### src/rtl/load_store_unit.sv
// ---------------------------------------------------------------------------
// load_store_unit
//
// Memory-stage load/store unit for the 16-bit MIPS-style pipeline. It accepts
// one load or store at a time from execute. It rejects misaligned and
// out-of-range addresses. It performs one single-cycle access to the
// byte-addressed data memory and returns an extended load result to
// write-back.
//
// Ports
//   clk, rst_n          clock, asynchronous active-low reset
//   req_*               request handshake from execute (valid/ready)
//   resp_*              response handshake to write-back (valid/ready)
//   fault_count         saturating count of rejected requests
//   dm_enable, mem_*    data-memory access controls; mem_data_out is the
//                       memory's registered read data
// ---------------------------------------------------------------------------
module load_store_unit #(
  parameter int MEM_BYTES = 512,
  parameter int FCNT_W    = 8
) (
  input  logic              clk,
  input  logic              rst_n,
  input  logic              req_valid,
  output logic              req_ready,
  input  logic              req_write,
  input  logic              req_byte,
  input  logic              req_signed,
  input  logic [15:0]       req_addr,
  input  logic [15:0]       req_wdata,
  input  logic [2:0]        req_rd,
  output logic              resp_valid,
  input  logic              resp_ready,
  output logic [15:0]       resp_data,
  output logic [2:0]        resp_rd,
  output logic              resp_load,
  output logic              resp_fault,
  output logic [FCNT_W-1:0] fault_count,
  output logic              dm_enable,
  output logic              mem_read,
  output logic              mem_write,
  output logic              mem_byte,
  output logic [15:0]       mem_address,
  output logic [15:0]       mem_data_in,
  input  logic [15:0]       mem_data_out
);

  typedef enum logic [1:0] {
    S_IDLE    = 2'd0,
    S_ISSUE   = 2'd1,
    S_CAPTURE = 2'd2,
    S_RESP    = 2'd3
  } state_t;

  // Highest legal start address for a byte and for a word access.
  localparam logic [15:0] MAX_BYTE_ADDR = 16'(MEM_BYTES - 1);
  localparam logic [15:0] MAX_WORD_ADDR = 16'(MEM_BYTES - 2);
  localparam logic [FCNT_W-1:0] FCNT_ONE = FCNT_W'(1);

  state_t              r_state;
  state_t              w_state_next;
  logic                w_accept;
  logic                w_fault;

  logic                r_write;
  logic                r_byte;
  logic                r_signed;
  logic [15:0]         r_addr;
  logic [15:0]         r_wdata;
  logic [2:0]          r_rd;
  logic                r_load;
  logic                r_fault;
  logic [15:0]         r_resp_data;
  logic [FCNT_W-1:0]   r_fault_count;

  assign w_accept = req_valid && (r_state == S_IDLE);

  // A word must be even and its upper byte must also fall inside memory.
  assign w_fault = req_byte ? (req_addr > MAX_BYTE_ADDR)
                            : (req_addr[0] || (req_addr > MAX_WORD_ADDR));

  // NOTE: every sequential process uses non-blocking assignments so all
  // registers update from the same pre-edge values.
  always_ff @(posedge clk or negedge rst_n) begin
    if (!rst_n) begin
      r_state <= S_IDLE;
    end else begin
      r_state <= w_state_next;
    end
  end

  // NOTE: the next-state default is assigned first so no path through the
  // case leaves it unassigned (which would infer a latch).
  always_comb begin
    w_state_next = r_state;
    case (r_state)
      S_IDLE:    if (w_accept) w_state_next = w_fault ? S_RESP : S_ISSUE;
      S_ISSUE:   w_state_next = r_write ? S_RESP : S_CAPTURE;
      S_CAPTURE: w_state_next = S_RESP;
      S_RESP:    if (resp_ready) w_state_next = S_IDLE;
      default:   w_state_next = S_IDLE;
    endcase
  end

  // NOTE: the datapath registers are reset as well, because the response
  // and memory outputs are read straight from them and must be 0 in reset.
  always_ff @(posedge clk or negedge rst_n) begin
    if (!rst_n) begin
      r_write       <= 1'b0;
      r_byte        <= 1'b0;
      r_signed      <= 1'b0;
      r_addr        <= 16'h0000;
      r_wdata       <= 16'h0000;
      r_rd          <= 3'd0;
      r_load        <= 1'b0;
      r_fault       <= 1'b0;
      r_resp_data   <= 16'h0000;
      r_fault_count <= '0;
    end else begin
      if (w_accept) begin
        r_write     <= req_write;
        r_byte      <= req_byte;
        r_signed    <= req_signed;
        r_addr      <= req_addr;
        r_wdata     <= req_wdata;
        r_rd        <= req_rd;
        r_load      <= !req_write;
        r_fault     <= w_fault;
        // Stores and faults answer with 0; loads overwrite this in CAPTURE.
        r_resp_data <= 16'h0000;
        if (w_fault && (r_fault_count != '1)) begin
          r_fault_count <= r_fault_count + FCNT_ONE;
        end
      end
      if (r_state == S_CAPTURE) begin
        if (!r_byte) begin
          r_resp_data <= mem_data_out;
        end else if (r_signed) begin
          r_resp_data <= {{8{mem_data_out[7]}}, mem_data_out[7:0]};
        end else begin
          r_resp_data <= {8'h00, mem_data_out[7:0]};
        end
      end
    end
  end

  assign req_ready   = (r_state == S_IDLE);
  assign resp_valid  = (r_state == S_RESP);
  assign resp_data   = r_resp_data;
  assign resp_rd     = r_rd;
  assign resp_load   = r_load;
  assign resp_fault  = r_fault;
  assign fault_count = r_fault_count;

  // Strobes are decoded from the state register, so the asynchronous reset
  // removes them at once and a store cut by reset never reaches memory.
  assign dm_enable   = (r_state == S_ISSUE);
  assign mem_read    = dm_enable && !r_write;
  assign mem_write   = dm_enable && r_write;
  assign mem_byte    = dm_enable && r_byte;
  assign mem_address = r_addr;
  assign mem_data_in = r_byte ? {8'h00, r_wdata[7:0]} : r_wdata;

endmodule

### config.mk
export PLATFORM = asap7
export DESIGN_NAME = load_store_unit
export DESIGN_NICKNAME = d
export VERILOG_FILES = /design/src/rtl/load_store_unit.sv
export SDC_FILE = /design/constraint.sdc
export NUM_CORES = 1
export LEC_CHECK = 0
export BUFFER_PORTS_ARGS = -buffer_cell BUFx2_ASAP7_75t_R
export CAP_MARGIN = 20
export CORE_UTILIZATION = 46
export CORNER = TC
export DETAILED_ROUTE_END_ITERATION = 8
export PLACE_DENSITY = 0.76
export SLEW_MARGIN = 15
export SYNTH_ARGS = -nofsm -noshare
export SYNTH_HDL_FRONTEND = slang
export SYNTH_SLANG_ARGS = --single-unit
### constraint.sdc
# times in ps, capacitances in fF
create_clock -name clk -period 240 [get_ports clk]
set_input_delay 24 -clock clk [delete_from_list [all_inputs] [get_ports clk]]
set_output_delay 24 -clock clk [all_outputs]
set_load 2 [all_outputs]
### asap7_excerpts/config.mk
# From asap7/config.mk (excerpt)
# The design's config.mk overrides what is set with ?=.
export DONT_USE_CELLS          = *x1p*_ASAP7* *xp*_ASAP7*
export DONT_USE_CELLS          += SDF* ICG*
export IO_PLACER_H             ?= M4
export IO_PLACER_V             ?= M5
export MIN_ROUTING_LAYER       ?= M2
export MIN_CLK_ROUTING_LAYER   ?= M4
export MAX_ROUTING_LAYER       ?= M7
### asap7_excerpts/tech.lef
# From asap7/lef/asap7_tech_1x_201209.lef (excerpt)
LAYER M2
  TYPE ROUTING ;
  DIRECTION HORIZONTAL ;
  WIDTH 0.018 ;
  PITCH 0.045 0.036 ;
END M2
LAYER M3
  TYPE ROUTING ;
  DIRECTION VERTICAL ;
  PITCH 0.036 ;
  WIDTH 0.018 ;
END M3
LAYER M4
  TYPE ROUTING ;
  DIRECTION HORIZONTAL ;
  PITCH 0.048 ;
  WIDTH 0.024 ;
END M4
LAYER M5
  TYPE ROUTING ;
  DIRECTION VERTICAL ;
  PITCH 0.048 ;
  WIDTH 0.024 ;
END M5
LAYER M6
  TYPE ROUTING ;
  DIRECTION HORIZONTAL ;
  PITCH 0.064 ;
  WIDTH 0.032 ;
END M6
LAYER M7
  TYPE ROUTING ;
  DIRECTION VERTICAL ;
  PITCH 0.064 ;
  WIDTH 0.032 ;
  TYPE ROUTING ;
  DIRECTION VERTICAL ;
END M7
# From asap7/lef/asap7sc7p5t_28_R_1x_220121a.lef (excerpt)
SITE asap7sc7p5t
  CLASS CORE ;
  SIZE 0.054 BY 0.270 ;
END asap7sc7p5t
### asap7_excerpts/setRC.tcl
# From asap7/setRC.tcl (excerpt)
# kohm/um and fF/um, for estimates until the routed wires are extracted.
set_layer_rc -layer M2 -resistance 4.62311E-02 -capacitance 1.84542E-01
set_layer_rc -layer M3 -resistance 3.63251E-02 -capacitance 1.53955E-01
set_layer_rc -layer M4 -resistance 2.03083E-02 -capacitance 1.89434E-01
set_layer_rc -layer M5 -resistance 1.93005E-02 -capacitance 1.71593E-01
set_layer_rc -layer M6 -resistance 1.18619E-02 -capacitance 1.76146E-01
set_layer_rc -layer M7 -resistance 1.25311E-02 -capacitance 1.47030E-01
set_wire_rc -signal -resistance 3.23151E-02 -capacitance 1.73323E-01
set_wire_rc -clock -resistance 5.13971E-02 -capacitance 1.44549E-01
### asap7_excerpts/cells.lib
/* Parts of the Liberty data used for synthesis and timing (excerpt, values as in the source). It
   holds, for a selection of cell families, the type with the most total area after synthesis of the
   first run. Some cells of the worst setup path after layout of the first run are included. Some of
   that path's arcs have their delay table, in full. The other tables are samples, cut to their
   first index points. All files have the units and conditions of the first. Everything else is left
   out. */
/* asap7/lib/NLDM/asap7sc7p5t_AO_RVT_TT_nldm_211120.lib.gz */
library (asap7sc7p5t_AO_RVT_TT_nldm_211120) {
  delay_model : table_lookup;
  capacitive_load_unit (1,ff);
  leakage_power_unit : "1pW";
  time_unit : "1ps";
  voltage_unit : "1V";
  input_threshold_pct_fall : 50;
  input_threshold_pct_rise : 50;
  nom_temperature : 25;
  nom_voltage : 0.7;
  output_threshold_pct_fall : 50;
  output_threshold_pct_rise : 50;
  slew_lower_threshold_pct_fall : 10;
  slew_lower_threshold_pct_rise : 10;
  slew_upper_threshold_pct_fall : 90;
  slew_upper_threshold_pct_rise : 90;
  operating_conditions (PVT_0P7V_25C) {
    process : 1;
    temperature : 25;
    voltage : 0.7;
  }
  cell (AO21x1_ASAP7_75t_R) {
    area : 0.08748;
    leakage_power () {
      value : 121.333;
    }
    pin (Y) {
      direction : output;
      function : "(A1 * A2) + (B)";
    }
    pin (A1) {
      direction : input;
      capacitance : 0.556025;
      rise_capacitance : 0.556025;
      fall_capacitance : 0.547479;
    }
    pin (A2) {
      direction : input;
      capacitance : 0.57002;
      rise_capacitance : 0.57002;
      fall_capacitance : 0.56961;
    }
    pin (B) {
      direction : input;
      capacitance : 0.570737;
      rise_capacitance : 0.56451;
      fall_capacitance : 0.570737;
    }
  }
}
/* asap7/lib/NLDM/asap7sc7p5t_INVBUF_RVT_TT_nldm_220122.lib.gz */
library (asap7sc7p5t_INVBUF_RVT_TT_nldm_211120) {
  lu_table_template (delay_template_7x7_x1) {
    variable_1 : input_net_transition;
    variable_2 : total_output_net_capacitance;
  }
  cell (BUFx6f_ASAP7_75t_R) {
    area : 0.1458;
    pin (Y) {
      direction : output;
      function : "A";
      timing () {
        related_pin : "A";
        timing_sense : positive_unate;
        timing_type : combinational;
        cell_fall (delay_template_7x7_x1) {
          index_1 ("5, 10, 20, 40, 80, 160, 320");
          index_2 ("2.88, 5.76, 11.52, 23.04, 46.08, 92.16, 184.32");
          values ( \
            "15.8558, 18.1043, 21.8641, 28.5753, 41.4033, 66.7055, 117.228", \
            "17.6858, 19.9362, 23.7036, 30.4251, 43.2495, 68.5685, 119.083", \
            "21.2604, 23.4789, 27.2467, 33.9522, 46.7578, 72.028, 122.543", \
            "27.2737, 29.6023, 33.501, 40.2615, 53.0502, 78.4474, 128.971", \
            "35.5785, 38.1133, 42.1747, 49.1103, 61.9839, 87.2891, 137.748", \
            "46.8189, 49.6562, 54.0969, 61.3466, 74.2953, 99.6163, 150.213", \
            "62.2754, 65.5446, 70.569, 78.3292, 91.6669, 116.761, 167" \
          );
        }
      }
    }
    pin (A) {
      direction : input;
      capacitance : 1.20287;
      rise_capacitance : 1.20169;
      fall_capacitance : 1.20287;
    }
  }
  cell (INVx5_ASAP7_75t_R) {
    area : 0.10206;
    pin (Y) {
      direction : output;
      function : "!A";
      timing () {
        related_pin : "A";
        timing_sense : negative_unate;
        timing_type : combinational;
        cell_rise (delay_template_7x7_x1) {
          index_1 ("5, 10, 20, 40, 80, 160, 320");
          index_2 ("2.88, 5.76, 11.52, 23.04, 46.08, 92.16, 184.32");
          values ( \
            "6.07699, 8.45419, 13.1242, 22.3235, 40.7127, 77.4912, 151.029", \
            "7.86283, 10.3003, 14.9342, 24.1647, 42.5164, 79.2894, 152.796", \
            "10.396, 13.6322, 18.6898, 27.8159, 46.337, 83.1016, 156.507", \
            "13.8627, 18.4145, 25.2708, 35.5422, 53.9914, 90.9095, 164.131", \
            "18.6264, 24.9926, 34.5325, 48.3537, 69.0768, 105.724, 178.865", \
            "25.1195, 33.8131, 47.0481, 66.3447, 94.802, 136.269, 209.942", \
            "34.117, 45.9041, 64.0148, 91.1463, 129.657, 187.087, 271.032" \
          );
        }
      }
    }
    pin (A) {
      direction : input;
      capacitance : 2.90749;
      rise_capacitance : 2.90695;
      fall_capacitance : 2.90749;
    }
  }
}
/* asap7/lib/NLDM/asap7sc7p5t_SEQ_RVT_TT_nldm_220123.lib */
library (asap7sc7p5t_SEQ_RVT_TT_nldm_220123) {
  lu_table_template (delay_template_7x7) {
    variable_1 : input_net_transition;
    variable_2 : total_output_net_capacitance;
  }
  power_lut_template (passive_power_template_7x1) {
    variable_1 : input_transition_time;
  }
  cell (DFFASRHQNx1_ASAP7_75t_R) {
    area : 0.37908;
    leakage_power () {
      value : 288.555;
    }
    pin (QN) {
      direction : output;
      function : "IQN";
      timing () {
        related_pin : "CLK";
        timing_sense : non_unate;
        timing_type : rising_edge;
        cell_fall (delay_template_7x7) {
          index_1 ("5, 10, 20, 40, 80, 160, 320");
          index_2 ("0.72, 1.44, 2.88, 5.76, 11.52, 23.04, 46.08");
          values ( \
            "52.3163, 58.133, 67.2161, 80.6453, 102.26, 141.037, 216.121", \
            "54.0278, 59.8579, 68.9454, 82.3745, 103.994, 142.767, 217.848", \
            "57.3852, 63.2169, 72.3062, 85.7377, 107.359, 146.133, 221.215", \
            "63.0432, 68.8819, 77.9739, 91.4094, 113.046, 151.79, 226.828", \
            "71.2421, 77.1001, 86.1947, 99.6339, 121.274, 160.028, 235.072", \
            "82.509, 88.3227, 97.4044, 110.844, 132.466, 171.227, 246.26", \
            "97.6352, 103.419, 112.47, 125.896, 147.549, 186.348, 261.403" \
          );
        }
      }
    }
    pin (CLK) {
      direction : input;
      capacitance : 0.462899;
      rise_capacitance : 0.462899;
      fall_capacitance : 0.461096;
      internal_power () {
        when : "(!D * !RESETN * !SETN * !QN)";
        rise_power (passive_power_template_7x1) {
          index_1 ("5, 10");
          values ( \
            "0.267014, 0.264108" \
          );
        }
      }
    }
    pin (D) {
      direction : input;
      capacitance : 0.561679;
      rise_capacitance : 0.561679;
      fall_capacitance : 0.558755;
    }
    pin (RESETN) {
      direction : input;
      capacitance : 0.73979;
      rise_capacitance : 0.73979;
      fall_capacitance : 0.737324;
    }
    pin (SETN) {
      direction : input;
      capacitance : 1.07945;
      rise_capacitance : 1.07724;
      fall_capacitance : 1.07945;
    }
    ff (IQN,IQNN) {
      clear : "!SETN";
      clocked_on : "CLK";
      next_state : "!D";
      preset : "!RESETN";
    }
  }
}
/* asap7/lib/NLDM/asap7sc7p5t_SIMPLE_RVT_TT_nldm_211120.lib.gz */
library (asap7sc7p5t_SIMPLE_RVT_TT_nldm_211120) {
  cell (AND2x2_ASAP7_75t_R) {
    area : 0.08748;
    leakage_power () {
      value : 149.786;
    }
    pin (Y) {
      direction : output;
      function : "(A * B)";
    }
    pin (A) {
      direction : input;
      capacitance : 0.483326;
      rise_capacitance : 0.483326;
      fall_capacitance : 0.470103;
    }
    pin (B) {
      direction : input;
      capacitance : 0.526322;
      rise_capacitance : 0.526025;
      fall_capacitance : 0.526322;
    }
  }
}
The excerpt's cells in the synthesized netlist of the first run
- instances and area (cell type ; number ; area (um2)):
    DFFASRHQNx1 ; 66 ; 25.019
    AND2x2 ; 46 ; 4.024
    AO21x1 ; 46 ; 4.024
    other types (18) ; 153 ; 11.533
    total ; 311 ; 44.600

Worst setup path after layout of the first run, arc by arc
Loads are pin plus wire capacitance. Wire resistance can move a delay away from a plain table lookup.
- path type: reg2out
- clock arrival at the launching flip-flop: 60.2 ps
- arcs (cell type ; timing arc ; edges ; wire delay to the input (ps) ; input transition (ps) ; load capacitance (fF) ; cell delay (ps) ; arrival at the output (ps)):
    DFFASRHQNx1 ; CLK->QN ; rise->fall ; 0.0 ; 30.1 ; 1.93 ; 69.1 ; 129.3
    BUFx6f ; A->Y ; fall->fall ; 0.1 ; 31.9 ; 5.61 ; 26.8 ; 156.3
    INVx5 ; A->Y ; fall->rise ; 0.5 ; 12.1 ; 3.90 ; 9.2 ; 166.0
    AND3x1 ; C->Y ; rise->rise ; 0.3 ; 10.6 ; 1.09 ; 26.3 ; 192.5
    BUFx3 ; A->Y ; rise->rise ; 0.1 ; 16.7 ; 2.16 ; 20.4 ; 213.1
- arrival time: 213.3 ps
- required time: 216.0 ps
- path slack: 2.7 ps

==> summary.txt, run 1 <==
Cells and area
  • Area growth syn-to-layout: 48.71%
  • Most common cell after layout, fill and taps aside: BUFx2
  • Post-layout net count: 636
  • Share of cells above drive strength 1: 0.5000
  • Inserted Diodes: 0
  • Commonest non-fill, non-tap cells in the layout: BUFx2, INVx1, DFFASRHQNx1, TIEHIx1, AO21x1
  • Core Util, Final: 0.6981

Floorplanning
  • Die footprint: 140.3 sq um
  • Placeable Area: 95.00 sq um
  • Die Height: 11.85 microns
  • Num ports: 125
  • Num rows: 36
  • Die width: 11.85 microns
  • Initial Util: 0.4695

Yosys
  • Area of the mapped netlist: 44.60 sq um
  • Main combinational cell family by area after synthesis: compound AO/OA/AOI/OAI gates
  • Post-synthesis area per instance: 0.1434 sq um
  • Post-synthesis xor/xnor area fraction: 0.01798
  • Yosys warning total: 1
  • Gate Count Post-Synth: 311
  • Simple-gate share of the synthesized area: 0.1550
  • Synth unique cells: 21
  • Compound-Gate Fraction of Synth Area: 0.1595
  • Adder and majority gate portion of the synthesized area: 0
  • Sequential area share after synthesis: 0.5610
  • Synthesized flop and latch total: 66

GRT
  • Largest net degree at the start of global routing: 67
  • GRT M4 Usage: 0.04071
  • Vias in the first global route: 3731
  • GR Util M2: 0.1863
  • Grt total ovfl: 0
  • M3 Use GR: 0.1805
  • Gr usage total: 0.08971
  • First-pass GRT wire length: 1633 microns
  • Gr busiest metal: M2

Routing
  • Initial drt markers: 76
  • M2 WL: 321 microns
  • Vias/cell: 5.708
  • First-pass detailed-route iteration total: 4
  • Avg WL per Cell: 1.550 microns
  • Vias: 3733
  • M4 WL post-DR: 147 microns
  • Post-route ant nets: 0
  • WL final: 1014 microns
  • Post-route DRC violation count: 0
  • M3 routed wirelength: 488 microns

Placement
  • Pre-CTS WS: 8.246 ps
  • Hpwl dp: 709.4 microns
  • I/O Buffers: 124
  • Placer Congestion: 0.5199

Run
  • Max-cap violations: 0

Setup path
  • CP Cell Sequence: BUFx6f, INVx5, AND3x1, BUFx3
  • Setup crit end kind: output pin
  • Worst setup path startpoint: r_state[0]
  • Critical Path AT: 213 ps
  • CP Buf/Inv Count: 3
  • Worst R2R End: fault_count[7]
  • CP Depth: 4
  • FF-to-FF path depth: 4
  • CP Capture Point: mem_read
  • Critical Setup Path Class: reg2out
  • Worst EP required: 216 ps
  • Worst path top cell family by delay: flip-flops
  • Worst setup SP type: flip-flop
  • Critical path fanouts, max: 4
  • Worst path max stage delay: 69 ps
  • Slowest cell on the critical path: DFFASRHQNx1
  • Reg-to-reg slack, setup: 8 ps
  • FF-to-FF Start: fault_count[2]

STA
  • Max-slew violation count: 0
  • Slew @ Worst Pin: 145.0 ps
  • RSZ-0062 raised after global routing: yes
  • Slew HR: 0.5470
  • Final Hold Viols: 0
  • Setup TNS: 0 ps
  • Worst Skew: 5.478 ps
  • Max Freq: 4214 MHz
  • PnR worst setup slack: 2.723 ps
  • Fin crit period: 237.3 ps
  • Final setup vio count: 0
  • Tcrit/Tclk final: 0.9887

Clock network
  • Worst-Skew Late Latency: 61 ps
  • Clk slew on worst S/H paths: 31 ps
  • CTS root buf: BUFx2
  • Sinks on Clock Net: 66
  • TritonCTS clock tree: done
  • H-Tree Depth: 3
  • CTS Buffer Depth: 2
  • Total CTS buffers: 9

Power
  • Cell Int Power: 0.0009968 W
  • Reg power frac: 0.359
  • Peak supply drop: 7.465 mV
  • Sw Pwr: 0.0005466 W
  • Static leakage: 49.68 nW
  • Combinational power share: 0.510
  • Overall power: 0.001543 W
  • Clock network fraction of design power: 0.131
  • Pwr Density: 23270 nW/um^2
  • Sw Ratio: 0.3541

Status
  • Status: finished clean

Min path
  • HP Class: in2async
[synth_stat cells (all sizes together)]
library cell,instances,area share
DFFASRHQN,66,0.56
INV,69,0.068
AO21,46,0.090
AND2,46,0.090
AOI211,2,0.0078
TIEHI,1,0.00098
NOR2,4,0.0078
XNOR2,5,0.018
AOI21,2,0.0052
NAND3,1,0.0065
OR4,9,0.021
BUF,23,0.038
NAND2,4,0.0078
OA211,1,0.0026
OA21,4,0.0092
OR3,7,0.014
OAI21,1,0.0026
AND3,4,0.0078
AO32,16,0.042
[cell families after synthesis]
kind of cell	Yosys count
AOI/OAI and AO/OA	72
xor gates and xnor gates	5
buffers and inverters	92
DFF	66
other	1
and+or+nand+nor	75
[state kept, by name (all words and copies together) (netlist names)]
name / flops
mem_address: 16
r_wdata: 16
resp_data: 16
fault_count: 8
resp_rd: 3
r_state: 2
r_byte: 1
r_signed: 1
r_write: 1
resp_fault: 1
resp_load: 1
[worst register-to-register path, stage by stage (launching register included)]
cell and delay (ps):
DFFASRHQNx1 70, OR4x1 46, OR4x1 47, OR3x1 37
NAND2x1 12
[metal layers]
| metal | vias up | part of all wire |
|---|---|---|
| M5 | 0 | 0.055 |
| M4 | 75 | 0.14 |
| M3 | 279 | 0.48 |
| M1 | 1446 | - |
| M7 | - | 0 |
| M6 | 0 | 0 |
| M2 | 1933 | 0.32 |
[power groups by stage]
stage	Combinational, W	Clock, W	Sequential [W]
6_report	0.000787	0.000203	0.000554
5_1_grt	0.000826	0.000217	0.000560
4_1_cts	0.000760	0.000205	0.000553
3_5_place_dp	0.000696	0	0.000569
3_3_place_gp	0.000688	0	0.000566
2_1_floorplan	0.000477	0	0.000565
[worst min-delay path by stage]
| stage | start | to | depth (start not counted) |
|---|---|---|---|
| 2_1_floorplan | rst_n | fault_count[0] | 0 |
| 3_3_place_gp | resp_ready | r_state[1] | 2 |
| 3_5_place_dp | resp_ready | r_state[1] | 2 |
| 4_1_cts | mem_data_out[13] | resp_data[13] | 3 |
| 5_1_grt | resp_ready | r_state[1] | 4 |
| 6_report | rst_n | r_wdata[1] | 4 |
[final cells by class]
class                      count  area (sq um)
inverter                      69         3.076
clock inverter                 1       0.07290
tie                           66         2.887
fill                         485         28.68
sequential                    66         25.02
timing repair buffer         214         16.77
multi-input combinational    152         15.02
tap                           72         2.100
clock buffer                  14         1.385
[through the flow]
step / cells / area [sq um] / hold WS (ps)
after CTS: 639 / 64.81 / 0.07101
after floorplan: 376 / 47.44 / 2.837
after global routing: 654 / 66.32 / 0.3619
after detailed placement: 562 / 58.26 / 41.21
after global placement: 562 / 58.26 / 40.27
final: 654 / 66.32 / 1.477
[timing repair]
item                       CTS  global route
hold endpoints to repair   114            11
hold buffers                57            10
setup buffers                4             5
pin swaps                    3             3
cloned                       1             1
setup endpoints to repair    6            53
resized for setup           13            13
Power figures use the tool's default switching activity.
==> run 2, diff against run 1 <==
--- a/config.mk
+++ b/config.mk
@@ -10,7 +10,7 @@
 export CORE_UTILIZATION = 46
 export CORNER = TC
 export DETAILED_ROUTE_END_ITERATION = 8
-export PLACE_DENSITY = 0.76
+export PLACE_DENSITY_LB_ADDON = 0.08
 export SLEW_MARGIN = 15
 export SYNTH_ARGS = -nofsm -noshare
 export SYNTH_HDL_FRONTEND = slang
==> constraint.sdc (replaced) <==
# times in ps, capacitances in fF
create_clock -name clk -period 190 [get_ports clk]
set_input_delay 19 -clock clk [delete_from_list [all_inputs] [get_ports clk]]
set_output_delay 19 -clock clk [all_outputs]
set_load 2 [all_outputs]
==> run 2 against run 1 <==
Against the previous run: the flow now finishes with violations (negative setup slack); final cell count rose by 6.7%; first-iteration DRC count rose by 30%; critical path depth rose by 3; critical path type is now reg2reg; register-to-register slack worse by 68 ps; sequential share of layout area shrank 4.1 points; worst setup slack got worse by 63 ps; cell area increased by 12%.
==> summary.txt, run 2 (same netlist as run 1, synthesis figures left out) <==
Run
  • Max-cap violations: 0 (unchanged)

Setup path
  • Critical Setup Path Class: reg2reg (was reg2out)
  • Reg-to-reg slack, setup: -60 ps (was 8 ps)
  • FF-to-FF Start: r_state[0] (was fault_count[2])
  • Critical path fanouts, max: 10 (was 4)
  • Setup crit end kind: flip-flop (was output pin)
  • Worst setup SP type: flip-flop (unchanged)
  • FF-to-FF path depth: 7 (was 4)
  • Critical Path AT: 293 ps (was 213 ps)
  • Worst R2R End: r_wdata[4] (was fault_count[7])
  • Worst EP required: 233 ps (was 216 ps)

Cells and area
  • Cell area after layout: 74.36 sq um (was 66.32 sq um)
  • Fill count: 480 (was 485)
  • Share of cells above drive strength 1: 0.5527 (was 0.5000)
  • Most common cell after layout, fill and taps aside: BUFx2 (unchanged)
  • Area growth syn-to-layout: 66.72% (was 48.71%)
  • Post-layout net count: 680 (was 636)
  • Commonest non-fill, non-tap cells in the layout: BUFx2, DFFASRHQNx1, TIEHIx1, INVx1, BUFx3 (was BUFx2, INVx1, DFFASRHQNx1, TIEHIx1, AO21x1)
  • Final std cells w/o fill: 698 (was 654)
  • Inserted Diodes: 0 (unchanged)

GRT
  • Vias in the first global route: 3940 (was 3731)
  • First-pass GRT wire length: 1766 microns (was 1633 microns)
  • Largest net degree at the start of global routing: 42 (was 67)
  • Grt total ovfl: 0 (unchanged)
  • Gr usage total: 0.09870 (was 0.08971)

STA
  • Fin crit period: 249.9 ps
  • RSZ-0062 raised after global routing: yes (unchanged)
  • Hold_ws: 4.488 ps (was 1.477 ps)
  • PnR worst setup slack: -59.92 ps (was 2.723 ps)
  • Setup TNS: -3293 ps (was 0 ps)
  • Max Freq: 4001 MHz
  • Max-slew violation count: 0 (unchanged)
  • Final setup vio count: 83 (was 0)
  • Slew @ Worst Pin: 59.88 ps (was 145.0 ps)
  • Worst Skew: 5.723 ps (was 5.478 ps)
  • Slew HR: 0.8129 (was 0.5470)
  • Final Hold Viols: 0 (unchanged)
  • Tcrit/Tclk final: 1.315

Floorplanning
  • Die footprint: 140.3 sq um (unchanged)
  • Initial Util: 0.4695 (unchanged)
  • Num ports: 125 (unchanged)
  • Die width: 11.85 microns (unchanged)
  • Placeable Area: 95.00 sq um (unchanged)
  • Die Height: 11.85 microns (unchanged)
  • Num rows: 36 (unchanged)

Clock network
  • H-Tree Depth: 3 (unchanged)
  • Sinks on Clock Net: 66 (unchanged)
  • Total CTS buffers: 9 (unchanged)
  • Clk slew on worst S/H paths: 34 ps (was 31 ps)
  • Worst-Skew Late Latency: 61 ps (about the same)
  • CTS Buffer Depth: 2 (unchanged)
  • TritonCTS clock tree: done (unchanged)
  • CTS root buf: BUFx2 (unchanged)

Power
  • Static leakage: 65.89 nW (was 49.68 nW)
  • Peak supply drop: 10.99 mV (was 7.465 mV)
  • Pwr Density: 29390 nW/um^2 (was 23270 nW/um^2)

Status
  • Status: finished with violations (was finished clean)
  • Failing checks: negative setup slack

Placement
  • Pre-CTS WS: -33.62 ps (was 8.246 ps)
  • Placer Congestion: 0.5328 (was 0.5199)
  • I/O Buffers: 124 (unchanged)
  • Hpwl dp: 752.3 microns (was 709.4 microns)
  • DP Area: 61.57 sq um (was 58.26 sq um)
  • Cell total after placement: 580 (was 562)

Routing
  • Post-route ant nets: 0 (unchanged)
  • Vias/cell: 5.734 (was 5.708)
  • Vias: 4002 (was 3733)
  • WL final: 1148 microns (was 1014 microns)
  • First-pass detailed-route iteration total: 2 (was 4)
  • Initial drt markers: 99 (was 76)
  • Avg WL per Cell: 1.645 microns (was 1.550 microns)
  • Post-route DRC violation count: 0 (unchanged)

Min path
  • Hold path cells: 4
  • HP Class: in2reg (was in2async)
  • Hold EP: r_wdata[0]
  • Worst hold start: req_wdata[0]
-- run 2: cell type report --
type                            count  area (sq um)  area share
Clock buffer                       14         1.458     0.01961
Clock inverter                      1       0.07290   0.0009804
Inverter                           69         3.237     0.04353
Multi-Input combinational cell    153         16.87      0.2269
Sequential cell                    66         25.02      0.3365
Tap cell                           72         2.100     0.02824
Tie cell                           66         2.887     0.03882
Timing Repair Buffer              257         22.72      0.3055
-- run 2: what timing repair did --
| action | CTS | global route |
|---|---|---|
| setup endpoints to repair | 88 | 95 |
| resized for setup | 76 | 24 |
| setup buffers | 15 | 11 |
| pin swaps | 18 | 16 |
| gates cloned | 3 | 2 |
| hold endpoints to repair | 123 | 5 |
| hold buffers | 70 | 5 |
-- run 2: how the worst max path moves through the flow --
stage / slack [ps] / from / to / depth (start not counted)
after global placement: -29 / r_state[1] / r_wdata[15] / 5
after global routing: -65 / r_state[0] / mem_byte / 5
after detailed placement: -34 / r_state[1] / r_wdata[4] / 5
after floorplan: -48 / fault_count[0] / fault_count[7] / 4
final: -60 / r_state[0] / r_wdata[4] / 7
after CTS: -56 / r_state[0] / mem_byte / 5
-- run 2: per-layer routing --
metal	wire length, microns	GRT usage	vias to the layer above
M1	-	-	1536
M2	369	0.1935	2087
M3	582	0.2125	299
M4	134	0.03867	80
M5	61	0.03855	0
M6	0	0	0
M7	0	0	-
-- run 2: power breakdown --
| part | internal (W) | switching, W |
|---|---|---|
| Combinational | 0.000667 | 0.000549 |
| Clock | 0.000129 | 0.000138 |
| Sequential | 0.000637 | 0.0000651 |
| Total | 0.00143 | 0.000752 |
-- run 2: critical path, cell delays in order, from the launching register on --
cell and delay, ps:
DFFASRHQNx1 65, BUFx3 25, BUFx3 19, BUFx3 16, AND3x4 41, BUFx12f 26
AND2x2 21, AO21x1 15
-- run 2: stage by stage --
step,total power (W),utilization
6_report,0.002185,0.7827
5_1_grt,0.002260,0.7827
4_1_cts,0.002120,0.7607
3_5_place_dp,0.001669,0.6481
3_3_place_gp,0.001659,0.6481
2_1_floorplan,0.001366,-
